`src/rtl/alu_serial_shifter.sv`:
```
// Bit-serial shifter for the ALU BITSHIFT group (11_00xx): one bit position per clock,
// with valid/ready request and response handshakes.
`timescale 1ns/1ps
module alu_serial_shifter #(
  parameter int WORDSIZE = 64,
  parameter int SHAMT_W  = $clog2(WORDSIZE)
) (
  input  logic                clk,
  input  logic                reset,
  input  logic                req_valid,
  output logic                req_ready,
  input  logic [WORDSIZE-1:0] input_a,
  input  logic [WORDSIZE-1:0] input_b,
  input  logic [5:0]          operation,
  output logic                resp_valid,
  input  logic                resp_ready,
  output logic [WORDSIZE-1:0] out,
  output logic                illegal_op,
  output logic                busy
);

  localparam logic [1:0] IDLE  = 2'd0;
  localparam logic [1:0] SHIFT = 2'd1;
  localparam logic [1:0] DONE  = 2'd2;

  logic [1:0]          state;
  logic [WORDSIZE-1:0] sreg;
  logic [WORDSIZE-1:0] step;
  logic [SHAMT_W-1:0]  count;
  logic                right_q;
  logic                arith_q;
  logic                ill_q;
  logic                hold_q;
  logic                legal;
  logic                unused_b;

  assign legal      = (operation[5:2] == 4'b1100);
  assign unused_b   = ^input_b[WORDSIZE-1:SHAMT_W];
  assign req_ready  = (state == IDLE);
  assign resp_valid = (state == DONE);
  assign busy       = (state != IDLE);

  always_comb begin
    step = sreg;
    if (!hold_q) begin
      if (right_q) step = {arith_q & sreg[WORDSIZE-1], sreg[WORDSIZE-1:1]};
      else         step = {sreg[WORDSIZE-2:0], 1'b0};
    end
  end

  // Zero-amount and illegal requests pass through SHIFT once without shifting,
  // so the response always arrives max(n,1) edges after acceptance.
  always_ff @(posedge clk or posedge reset) begin
    if (reset) begin
      state      <= IDLE;
      sreg       <= '0;
      count      <= '0;
      right_q    <= 1'b0;
      arith_q    <= 1'b0;
      ill_q      <= 1'b0;
      hold_q     <= 1'b0;
      out        <= '0;
      illegal_op <= 1'b0;
    end else begin
      case (state)
        IDLE: begin
          if (req_valid) begin
            sreg    <= input_a;
            right_q <= ~operation[0];
            arith_q <= ~operation[1];
            ill_q   <= ~legal;
            hold_q  <= ~legal | (input_b[SHAMT_W-1:0] == '0);
            count   <= legal ? input_b[SHAMT_W-1:0] : '0;
            state   <= SHIFT;
          end
        end
        SHIFT: begin
          sreg <= step;
          if (count != '0) count <= count - 1'b1;
          if (count == '0 || count == SHAMT_W'(1)) begin
            out        <= ill_q ? '0 : step;
            illegal_op <= ill_q;
            state      <= DONE;
          end
        end
        DONE: begin
          if (resp_ready) state <= IDLE;
        end
        default: state <= IDLE;
      endcase
    end
  end

endmodule

```
`config.mk`:
```
export PLATFORM = ihp-sg13g2
export DESIGN_NAME = alu_serial_shifter
export DESIGN_NICKNAME = d
export VERILOG_FILES = /design/src/rtl/alu_serial_shifter.sv
export SDC_FILE = /design/constraint.sdc
export NUM_CORES = 1
export LEC_CHECK = 0
export ABC_AREA = 1
export BUFFER_PORTS_ARGS = -buffer_cell sg13g2_buf_2
export CELL_PAD_IN_SITES_DETAIL_PLACEMENT = 1
export CELL_PAD_IN_SITES_GLOBAL_PLACEMENT = 1
export CORE_AREA = 18 18 170 234
export DETAILED_ROUTE_END_ITERATION = 8
export DIE_AREA = 0 0 188 252
export PLACE_DENSITY_LB_ADDON = 0.08
export SYNTH_ARGS = -nofsm -noshare
export SYNTH_HDL_FRONTEND = slang
export SYNTH_SLANG_ARGS = --single-unit
```
`constraint.sdc`:
```
create_clock -name clk -period 4.2 [get_ports clk]
set_input_delay 0.84 -clock clk [delete_from_list [all_inputs] [get_ports clk]]
set_output_delay 0.84 -clock clk [all_outputs]
set_load 0.01 [all_outputs]
```
==> metrics, run 1 <==
max-fanout violation count=1; syn nets=1021; Non-Filler Instances=1137; I/O pin count=206; Inserted Clock Buffers=49; Metal4 Use GR=0.0371%; Critical Path Start=state[0]$_DFFE_PP0P_; DP Wirelength=24000 µm; WS Path Type=flop to flop; clk sinks=141; failing checks=max-fanout violations; synthesized area per cell=15.2 µm²; Pleak=975 nW; Avg Vias per Cell=5.89; FF-to-FF Start=state[0]$_DFFE_PP0P_; routed via count=6699; final-report hold violation count=0; Synth cell types=24; Fin Clk Skew=4.81 ps; CP dominant cell by count=buf_1; max cap viols=0; PD cells=375 mW/mm²; gpl congestion=0.523; sequential area share after synthesis=51.6%; largest net degree at the start of global routing=17; grt ovf=0; most common cell after layout, fill and taps aside=o21ai_1; crit path time final=2180 ps; largest area contributor in the netlist=dfrbpq_1; area of placed instances=0.0150 mm²; CP endpoint kind=flop; tapcell count=0; status=complete, but fails checks; # port buffers=147; Setup Fix Bufs, Post-CTS=0; Finished Cell Area=0.0165 mm²; most frequent cells in the layout=o21ai_1, buf_2, dfrbpq_1; Crit. path cell count=11; Least-Margin Pin Slew=496 ps; Initial Utilization=41.7%; CTS resizes=0; total power=0.00620 W; maximum operating frequency=0.458 GHz; Sw Share=29.9%; Clk Latency, worst-skew pair=370 ps; Total GRT Usage=8.69%; delay-heaviest family, CP=buffers and inverters; Final period util=51.9%; Yosys reg bits=141; Die Ht=252 µm; Flop pwr share=46.9%; top cells by area, synth=dfrbpq_1, o21ai_1, a21oi_1, nand3b_1, nand2_1; router iterations before antenna repair=4; clk buf depth=3; Mapped Cells=883; Clk pwr share=26.4%; arrival time worst endpoint=2420 ps; n_diodes=0; DRT iter0 DRCs=343; reported net switching power=0.00185 W; critical path, cell by cell=nand2_2, inv_2, nand3_1, nor2_2, inv_4, buf_1, buf_1, buf_1, buf_1, buf_1, o21ai_1; Core Region=0.0321 mm²; Die W=188 µm; maximum single-stage delay on the critical path=430 ps; GRT Max-Usage Layer=Metal2; CP max FO=8; Nets=1264; initial antenna violation count=0; global-route wire length before repair=48400 µm; root buffer cell=buf_8; slowest CP cell=nand3_1; clock slew at reported path FFs=30 ps; Metal3 global-route usage=13.5%; H-tree depth reported by CTS=5; RSZ-0062 raised after global routing=false; Die ar.=0.0474 mm²; Routed Antenna Nets=0; Placement Rows=56; internal power=0.00434 W; Max-slew headroom=80.2%; Reg2Reg Setup Slack=2020 ps; Setup violations, final=0; share of layout cells above drive strength 1=17.9%; WL final=30800 µm; hold_buf cts=0; end point of the critical path=out[40]$_DFFE_PP0P_; setup_tns=0 ps; r2r endpoint=out[40]$_DFFE_PP0P_; CTS tree=built; warnings from Yosys=1; CP required=4440 ps; P&R area growth vs syn=23.4%; area of the mapped netlist=0.0134 mm²; worst r2r path cells=11; HP Class=flop to flop; combinational fraction of design power=26.8%; wire length per cell=27.1 µm; Placed Cells=1075; Slew Limit Fails=0; CP bufs+invs=7; GR Util Metal2=22.2%; VDD IR max=0.00672 V; vias in the first global route=7321; drc violations=0; CP Launch Type=flop; share of Yosys cell area claimed by the top area cell type=51.6%
[state kept, by name, indices dropped and copies added, names as in the netlist, 2 cells and up]
register  cells
out          64
count         6
sreg         64
state         2
[power groups by stage]
stage          logic, W  clock network, W  registers (W)
6_report        0.00166           0.00163        0.00290
5_1_grt         0.00190           0.00172        0.00296
4_1_cts         0.00169           0.00165        0.00291
3_5_place_dp    0.00168                 0        0.00292
3_3_place_gp    0.00164                 0        0.00292
2_1_floorplan   0.00108                 0        0.00289
[tightest hold or removal path, delay by kind of cell (launching register included)]
family,cells,cell delay [ps]
DFF,1,170
AOI/OAI and AO/OA,1,40
and+or+nand+nor,1,40
[synthesized netlist by cell type]
cell type,number
inv_4,1
inv_1,74
nand2_1,98
dfrbpq_1,141
nand2_2,1
nand2b_1,3
a22oi_1,4
buf_1,46
nand4_1,5
nor4_1,1
nor3_1,1
nand3b_1,64
nor2_2,2
xnor2_1,1
nand3_1,10
buf_4,6
nor2_1,15
buf_2,20
nor2b_1,2
and2_1,1
o21ai_1,253
buf_8,1
a21oi_1,130
inv_2,3
[area by class of cell]
| class | instances | area, µm² |
|---|---|---|
| clock buffers | 49 | 1500 |
| clock inverters | 13 | 70.8 |
| fillers | 2250 | 15600 |
| inverters | 78 | 435 |
| multi-input cells | 591 | 5420 |
| flip-flops and latches | 141 | 6910 |
| repair buffers | 265 | 2190 |
[layer usage]
| metal | vias to the layer above | wire length (µm) |
|---|---|---|
| Metal1 | 3645 | - |
| Metal3 | 42 | 13500 |
| Metal4 | 2 | 225 |
| Metal5 | - | 9 |
| Metal2 | 3010 | 17000 |
[how the worst min path moves through the flow]
stage / from / to / depth (start not counted) / slack (ps)
global placement: out[36]$_DFFE_PP0P_ / out[36]$_DFFE_PP0P_ / 2 / 280
floorplan: ill_q$_DFFE_PP0P_ / ill_q$_DFFE_PP0P_ / 2 / 280
detailed placement: out[23]$_DFFE_PP0P_ / out[23]$_DFFE_PP0P_ / 2 / 280
global route: out[50]$_DFFE_PP0P_ / out[50]$_DFFE_PP0P_ / 2 / 300
finish: out[23]$_DFFE_PP0P_ / out[23]$_DFFE_PP0P_ / 2 / 290
CTS: out[23]$_DFFE_PP0P_ / out[23]$_DFFE_PP0P_ / 2 / 290
[logic make-up after synthesis]
logic type / Yosys count / share of synthesized area, %
simple gates: 203 / 14.1
flops: 141 / 51.6
buf+inv: 151 / 7.93
compound gates: 387 / 26.3
xor+xnor: 1 / 0.108
[stage by stage]
stage,utilization [%],worst slack (ps),hold WS (ps)
5_1_grt,51.5,1720,300
2_1_floorplan,-,746,276
3_5_place_dp,46.6,1890,280
6_report,51.5,2020,286
4_1_cts,51.5,1940,288
3_3_place_gp,46.6,1910,278
Note: power is estimated with default switching activity, not from simulation.
==> inputs of run 2 (changes only) <==
--- a/config.mk
+++ b/config.mk
@@ -9,9 +9,9 @@
 export BUFFER_PORTS_ARGS = -buffer_cell sg13g2_buf_2
 export CELL_PAD_IN_SITES_DETAIL_PLACEMENT = 1
 export CELL_PAD_IN_SITES_GLOBAL_PLACEMENT = 1
-export CORE_AREA = 18 18 170 234
+export CORE_AREA = 18 18 178 245
 export DETAILED_ROUTE_END_ITERATION = 8
-export DIE_AREA = 0 0 188 252
+export DIE_AREA = 0 0 196 263
 export PLACE_DENSITY_LB_ADDON = 0.08
 export SYNTH_ARGS = -nofsm -noshare
 export SYNTH_HDL_FRONTEND = slang
==> constraint.sdc (replaced) <==
create_clock -name clk -period 1.85 [get_ports clk]
set_input_delay 0.37 -clock clk [delete_from_list [all_inputs] [get_ports clk]]
set_output_delay 0.37 -clock clk [all_outputs]
set_load 0.01 [all_outputs]
==> run 2 against run 1 <==
The run still ends with max-fanout violations unresolved. Wire length grew 5.7%. Clock power grew 130%. Combinational power grew 140%. Global-route usage shrank 0.22 points. Critical endpoint is now out[39]$_DFFE_PP0P_. Largest cell class unchanged.
==> metrics, run 2 (synthesis results as in run 1) <==
status=complete, but fails checks; failing checks=max-fanout violations; vias in the first global route=7537 (+3.0%); tapcell count=0 (unchanged); Reg area=0.00691 mm² (unchanged); initial antenna violation count=0 (unchanged); final-report hold violation count=0 (unchanged); setup_tns=0 ps (unchanged); critical path, cell by cell=nand2_2, inv_2, nand3_1, nor2_2, inv_4, buf_2, buf_1, o21ai_1; Clk Latency, worst-skew pair=370 ps (about the same); Routed Antenna Nets=0 (unchanged); Total GRT Usage=8.47% (-0.22 points); Setup Fix Bufs, Post-CTS=0 (unchanged); CP max FO=8 (unchanged); routed via count=6861 (+2.4%); most frequent cells in the layout=o21ai_1, buf_2, dfrbpq_1; GRT Max-Usage Layer=Metal2; CTS resizes=0 (unchanged); Max-slew headroom=89.7% (+9.5 points); Core Region=0.0355 mm² (+11%); Placement Rows=59 (+5.4%); Largest regs=out: 64 flops, sreg: 64 flops, count: 6 flops; root buffer cell=buf_8; Die ar.=0.0515 mm² (+8.8%); router iterations before antenna repair=4 (unchanged); Die W=196 µm (+4.3%); largest net degree at the start of global routing=17 (unchanged); P&R area growth vs syn=25.9%; Metal4 Use GR=0% (-0.037 points); PD cells=848 mW/mm² (+130%); Metal4 WL post-DR=286 µm (+27%); CTS tree=built; Placement Setup Slack=358 ps (-1530 ps); RSZ-0062 raised after global routing=false; HP Class=input port to flop; max-fanout violation count=1 (unchanged); clk sinks=141 (unchanged); crit path time final=1450 ps (-727 ps); # port buffers=147 (unchanged); n_diodes=0 (unchanged); GR Util Metal2=21.7% (-0.50 points); clk buf depth=3 (unchanged); gpl congestion=0.523 (about the same); global-route wire length before repair=50800 µm (+5.0%); arrival time worst endpoint=1690 ps (-730 ps); Initial Utilization=37.7% (-4.0 points); Nets=1293 (+2.3%); Slew Limit Fails=0 (unchanged); slowest CP cell=dfrbpq_1; area of placed instances=0.0153 mm² (+2.2%); DP Wirelength=25300 µm (+5.7%); Die Ht=263 µm (+4.4%); wire length per cell=27.9 µm (+3.1%); drc violations=0 (unchanged); Final period util=78.6% (+27 points); Pleak=1170 nW (+20%); hold_buf cts=0 (unchanged); CP endpoint kind=flop; Fin Clk Skew=8.46 ps (+3.65 ps); delay-heaviest family, CP=buffers and inverters; Least-Margin Pin Slew=257 ps (-239 ps); CP bufs+invs=4 (-3); WS Path Type=flop to flop; H-tree depth reported by CTS=5 (unchanged); Final Worst Setup Slack=396 ps (-1620 ps); grt ovf=0 (unchanged); fillers=2498 (+11%); Avg Vias per Cell=5.88 (-0.13%); I/O pin count=206 (unchanged); worst hold slack=136 ps (-150 ps); Metal2 wire length=18000 µm (+5.9%); Setup violations, final=0 (unchanged); CP Launch Type=flop; multi-input logic area=0.00542 mm² (unchanged); DRT iter0 DRCs=324 (-5.5%); maximum operating frequency=0.688 GHz (+50%); WL final=32600 µm (+5.7%); clock slew at reported path FFs=30 ps (about the same); routed wl Metal3=14300 µm (+5.3%); Inserted Clock Buffers=49 (unchanged); VDD IR max=0.00650 V (-3.4%); most common cell after layout, fill and taps aside=o21ai_1; maximum single-stage delay on the critical path=240 ps (-190 ps); Metal3 global-route usage=13.2% (-0.34 points); Finished Cell Area=0.0169 mm² (+2.0%); CP required=2090 ps (-2350 ps); share of layout cells above drive strength 1=19.1% (+1.3 points); max cap viols=0 (unchanged)
-- run 2: final timing paths --
check	from	end	slack, ps	cells after the start
max in group asynchronous	reset	out[43]$_DFFE_PP0P_	1020	5
min reg2reg	out[53]$_DFFE_PP0P_	out[53]$_DFFE_PP0P_	280	2
min in group asynchronous	reset	sreg[22]$_DFFE_PP0P_	380	3
min	operation[1]	arith_q$_DFFE_PP0P_	140	2
max reg2reg	state[0]$_DFFE_PP0P_	out[39]$_DFFE_PP0P_	400	8
max	state[0]$_DFFE_PP0P_	out[39]$_DFFE_PP0P_	400	8
-- run 2: worst register-to-register path, delay by kind of cell, from the launching register on --
family | cells | stage delay (ps)
buffers and inverters | 4 | 530
AND/OR/NAND/NOR | 3 | 440
flip-flops | 1 | 240
AO/OA/AOI/OAI | 1 | 110
-- run 2: layout make-up --
cell class | instances | share of cell area [%]
multi-input combinational | 591 | 32.1
clock inverter | 13 | 0.420
timing repair buffer | 294 | 14.9
sequential | 141 | 41.0
clock buffer | 49 | 8.92
inverter | 78 | 2.59
-- run 2: through the flow --
stage                     instances  total power (W)  utilization [%]
after floorplan                 883          0.00899                -
after global placement         1104           0.0106             43.0
after detailed placement       1104           0.0107             43.0
after CTS                      1166           0.0144             47.4
after global routing           1166           0.0152             47.4
final                          1166           0.0143             47.4
-- run 2: layer usage --
metal,share of wire (%),vias to the layer above
Metal1,-,3721
Metal5,0,-
Metal2,55,3093
Metal3,44,47
Metal4,0.88,0
-- run 2: power by group --
part	switching [W]	internal [W]	total, W
Sequential	0.000664	0.00593	0.00660
Combinational	0.00250	0.00149	0.00399
Clock	0.00112	0.00258	0.00370
Total	0.00428	0.0100	0.0143
==> inputs of run 3 (changes only) <==
==> constraint.sdc (replaced) <==
create_clock -name clk -period 1.3 [get_ports clk]
set_input_delay 0.26 -clock clk [delete_from_list [all_inputs] [get_ports clk]]
set_output_delay 0.26 -clock clk [all_outputs]
set_load 0.01 [all_outputs]
==> run 3 against run 2 <==
The flow still finishes with violations (max-fanout violations). Power increased by 45%. Critical path depth is the same. Global-route usage increased by 0.21 points. Critical path type unchanged. Critical endpoint is now count[3]$_DFFE_PP0P_. Highest routed layer unchanged.
==> metrics, run 3 (synthesis results as in run 1) <==
status=complete, but fails checks; failing checks=max-fanout violations; arrival time worst endpoint=1440 ps (-250 ps); Post-Route Utilization=48.6% (+1.2 points); Nets=1311 (+1.4%); reported net switching power=0.00623 W (+45%); DRT iter0 DRCs=272 (-16%); CP max FO=6 (-2); Core Region=0.0355 mm² (unchanged); Final period util=91.5% (+13 points); crit path time final=1190 ps (-265 ps); # port buffers=147 (unchanged); clock slew at reported path FFs=30 ps (about the same); n_diodes=0 (unchanged); final-report hold violation count=0 (unchanged); Total GRT Usage=8.68% (+0.21 points); Max-slew headroom=90.1% (+0.40 points); Slew Limit Fails=0 (unchanged); Metal2 wire length=18600 µm (+3.3%); WL final=33000 µm (+1.3%); Sw Share=30.0% (about the same); Avg Vias per Cell=5.84 (-0.76%); Metal4 WL post-DR=109 µm (-62%); maximum operating frequency=0.841 GHz (+22%); root buffer cell=buf_8; setup_tns=0 ps (unchanged); most frequent cells in the layout=o21ai_1, buf_2, dfrbpq_1; PD cells=1200 mW/mm² (+42%); HP Class=input port to flop; internal power=0.0145 W (+45%); Largest regs=out: 64 flops, sreg: 64 flops, count: 6 flops; Inserted Clock Buffers=49 (unchanged); hold_buf cts=0 (unchanged); initial antenna violation count=0 (unchanged); routed via count=6914 (+0.77%); share of layout cells above drive strength 1=22.6% (+3.5 points); RSZ-0062 raised after global routing=false; Die W=196 µm (unchanged); drc violations=0 (unchanged); tapcell count=0 (unchanged); VDD IR max=0.00938 V (+44%); WS Path Type=flop to flop; gpl congestion=0.522 (-0.17%); clk sinks=141 (unchanged); Flop pwr share=45.1% (-1.1 points); router iterations before antenna repair=5 (+1); largest net degree at the start of global routing=17 (unchanged); multi-input logic area=0.00543 mm² (+0.13%); Routed Antenna Nets=0 (unchanged); Fin Clk Skew=6.76 ps (-1.70 ps); vias in the first global route=7599 (+0.82%); fillers=2473 (-1.0%); wire length per cell=27.9 µm (-0.21%); clk buf depth=3 (unchanged); Die Ht=263 µm (unchanged); max cap viols=0 (unchanged); CP Launch Type=flop; Clk pwr share=25.4% (-0.5 points); Reg area=0.00691 mm² (unchanged); DP Wirelength=25700 µm (+1.5%); global-route wire length before repair=52000 µm (+2.4%); max-fanout violation count=1 (unchanged); combinational fraction of design power=29.4% (+1.5 points); CTS tree=built; CP endpoint kind=flop; grt ovf=0 (unchanged); Clk Latency, worst-skew pair=370 ps (about the same); Least-Margin Pin Slew=247 ps (-10.0 ps); H-tree depth reported by CTS=5 (unchanged); CP required=1550 ps (-540 ps); Pleak=1150 nW (-1.3%); Setup violations, final=0 (unchanged); routed wl Metal3=14300 µm (about the same); Initial Utilization=37.7% (unchanged); Placement Rows=59 (unchanged); P&R area growth vs syn=29.1%; Die ar.=0.0515 mm² (unchanged); I/O pin count=206 (unchanged); most common cell after layout, fill and taps aside=o21ai_1
## run 3: cell types whose count changed in the layout (fill, tap and decap cells not counted), moves of 8 or more
| cell | change |
|---|---|
| buf_1 | -26 |
| buf_2 | +26 |
| buf_4 | +9 |
| buf_8 | +8 |
## run 3: final cells by class
type	count	area share, %
inverter	78	2.55
sequential	141	40.0
clock buffer	49	8.70
timing repair buffer	312	17.0
multi-input combinational	591	31.4
clock inverter	13	0.409
## run 3: critical path, cell delays in order, from the launching register on
cell and delay (ps):
dfrbpq_1 180, buf_1 100, nor2_1 170, nand3_1 140
nand2_1 140, nand3_1 120, buf_4 110, nand2_1 40
nand2_1 50
## run 3: path summary, 6_finish.rpt
check	start	end	slack [ps]	depth (start not counted)
min in group asynchronous	reset	sreg[20]$_DFFE_PP0P_	160	2
hold / removal	operation[1]	arith_q$_DFFE_PP0P_	30	2
setup / recovery	count[1]$_DFFE_PP0P_	count[3]$_DFFE_PP0P_	110	8
max in group asynchronous	reset	out[35]$_DFFE_PP0P_	720	4
setup reg to reg	count[1]$_DFFE_PP0P_	count[3]$_DFFE_PP0P_	110	8
hold reg to reg	illegal_op$_DFFE_PP0P_	illegal_op$_DFFE_PP0P_	280	2
## run 3: power by group through the flow
stage	Clock, W	Sequential, W	Combinational, W
after floorplan	0	0.00929	0.00349
after global placement	0	0.00941	0.00599
after detailed placement	0	0.00942	0.00610
after CTS	0.00535	0.00939	0.00615
after global routing	0.00557	0.00957	0.00693
final	0.00528	0.00937	0.00611
## run 3: through the flow
| stage | instance area, µm² | cells | setup WS [ps] | hold slack [ps] | total power (W) |
|---|---|---|---|---|---|
| after floorplan | 13400 | 883 | 218 | 276 | 0.0128 |
| after global placement | 15700 | 1121 | 78.0 | 277 | 0.0154 |
| after detailed placement | 15700 | 1121 | 63.7 | 280 | 0.0155 |
| after CTS | 17300 | 1183 | 56.7 | 12.0 | 0.0209 |
| after global routing | 17300 | 1184 | 3.39 | 0.711 | 0.0221 |
| final | 17300 | 1184 | 111 | 27.5 | 0.0208 |
## run 3: what timing repair did
action,CTS,global route
setup buffers,0,1
setup endpoints to repair,0,19
gates resized for setup,0,4
## run 3: metal layers
layer	share of wire, %	GRT usage, %	vias to the layer above
Metal3	43	13.5	24
Metal1	-	-	3744
Metal4	0.33	0.0344	0
Metal2	56	22.2	3146
Metal5	0	0	-
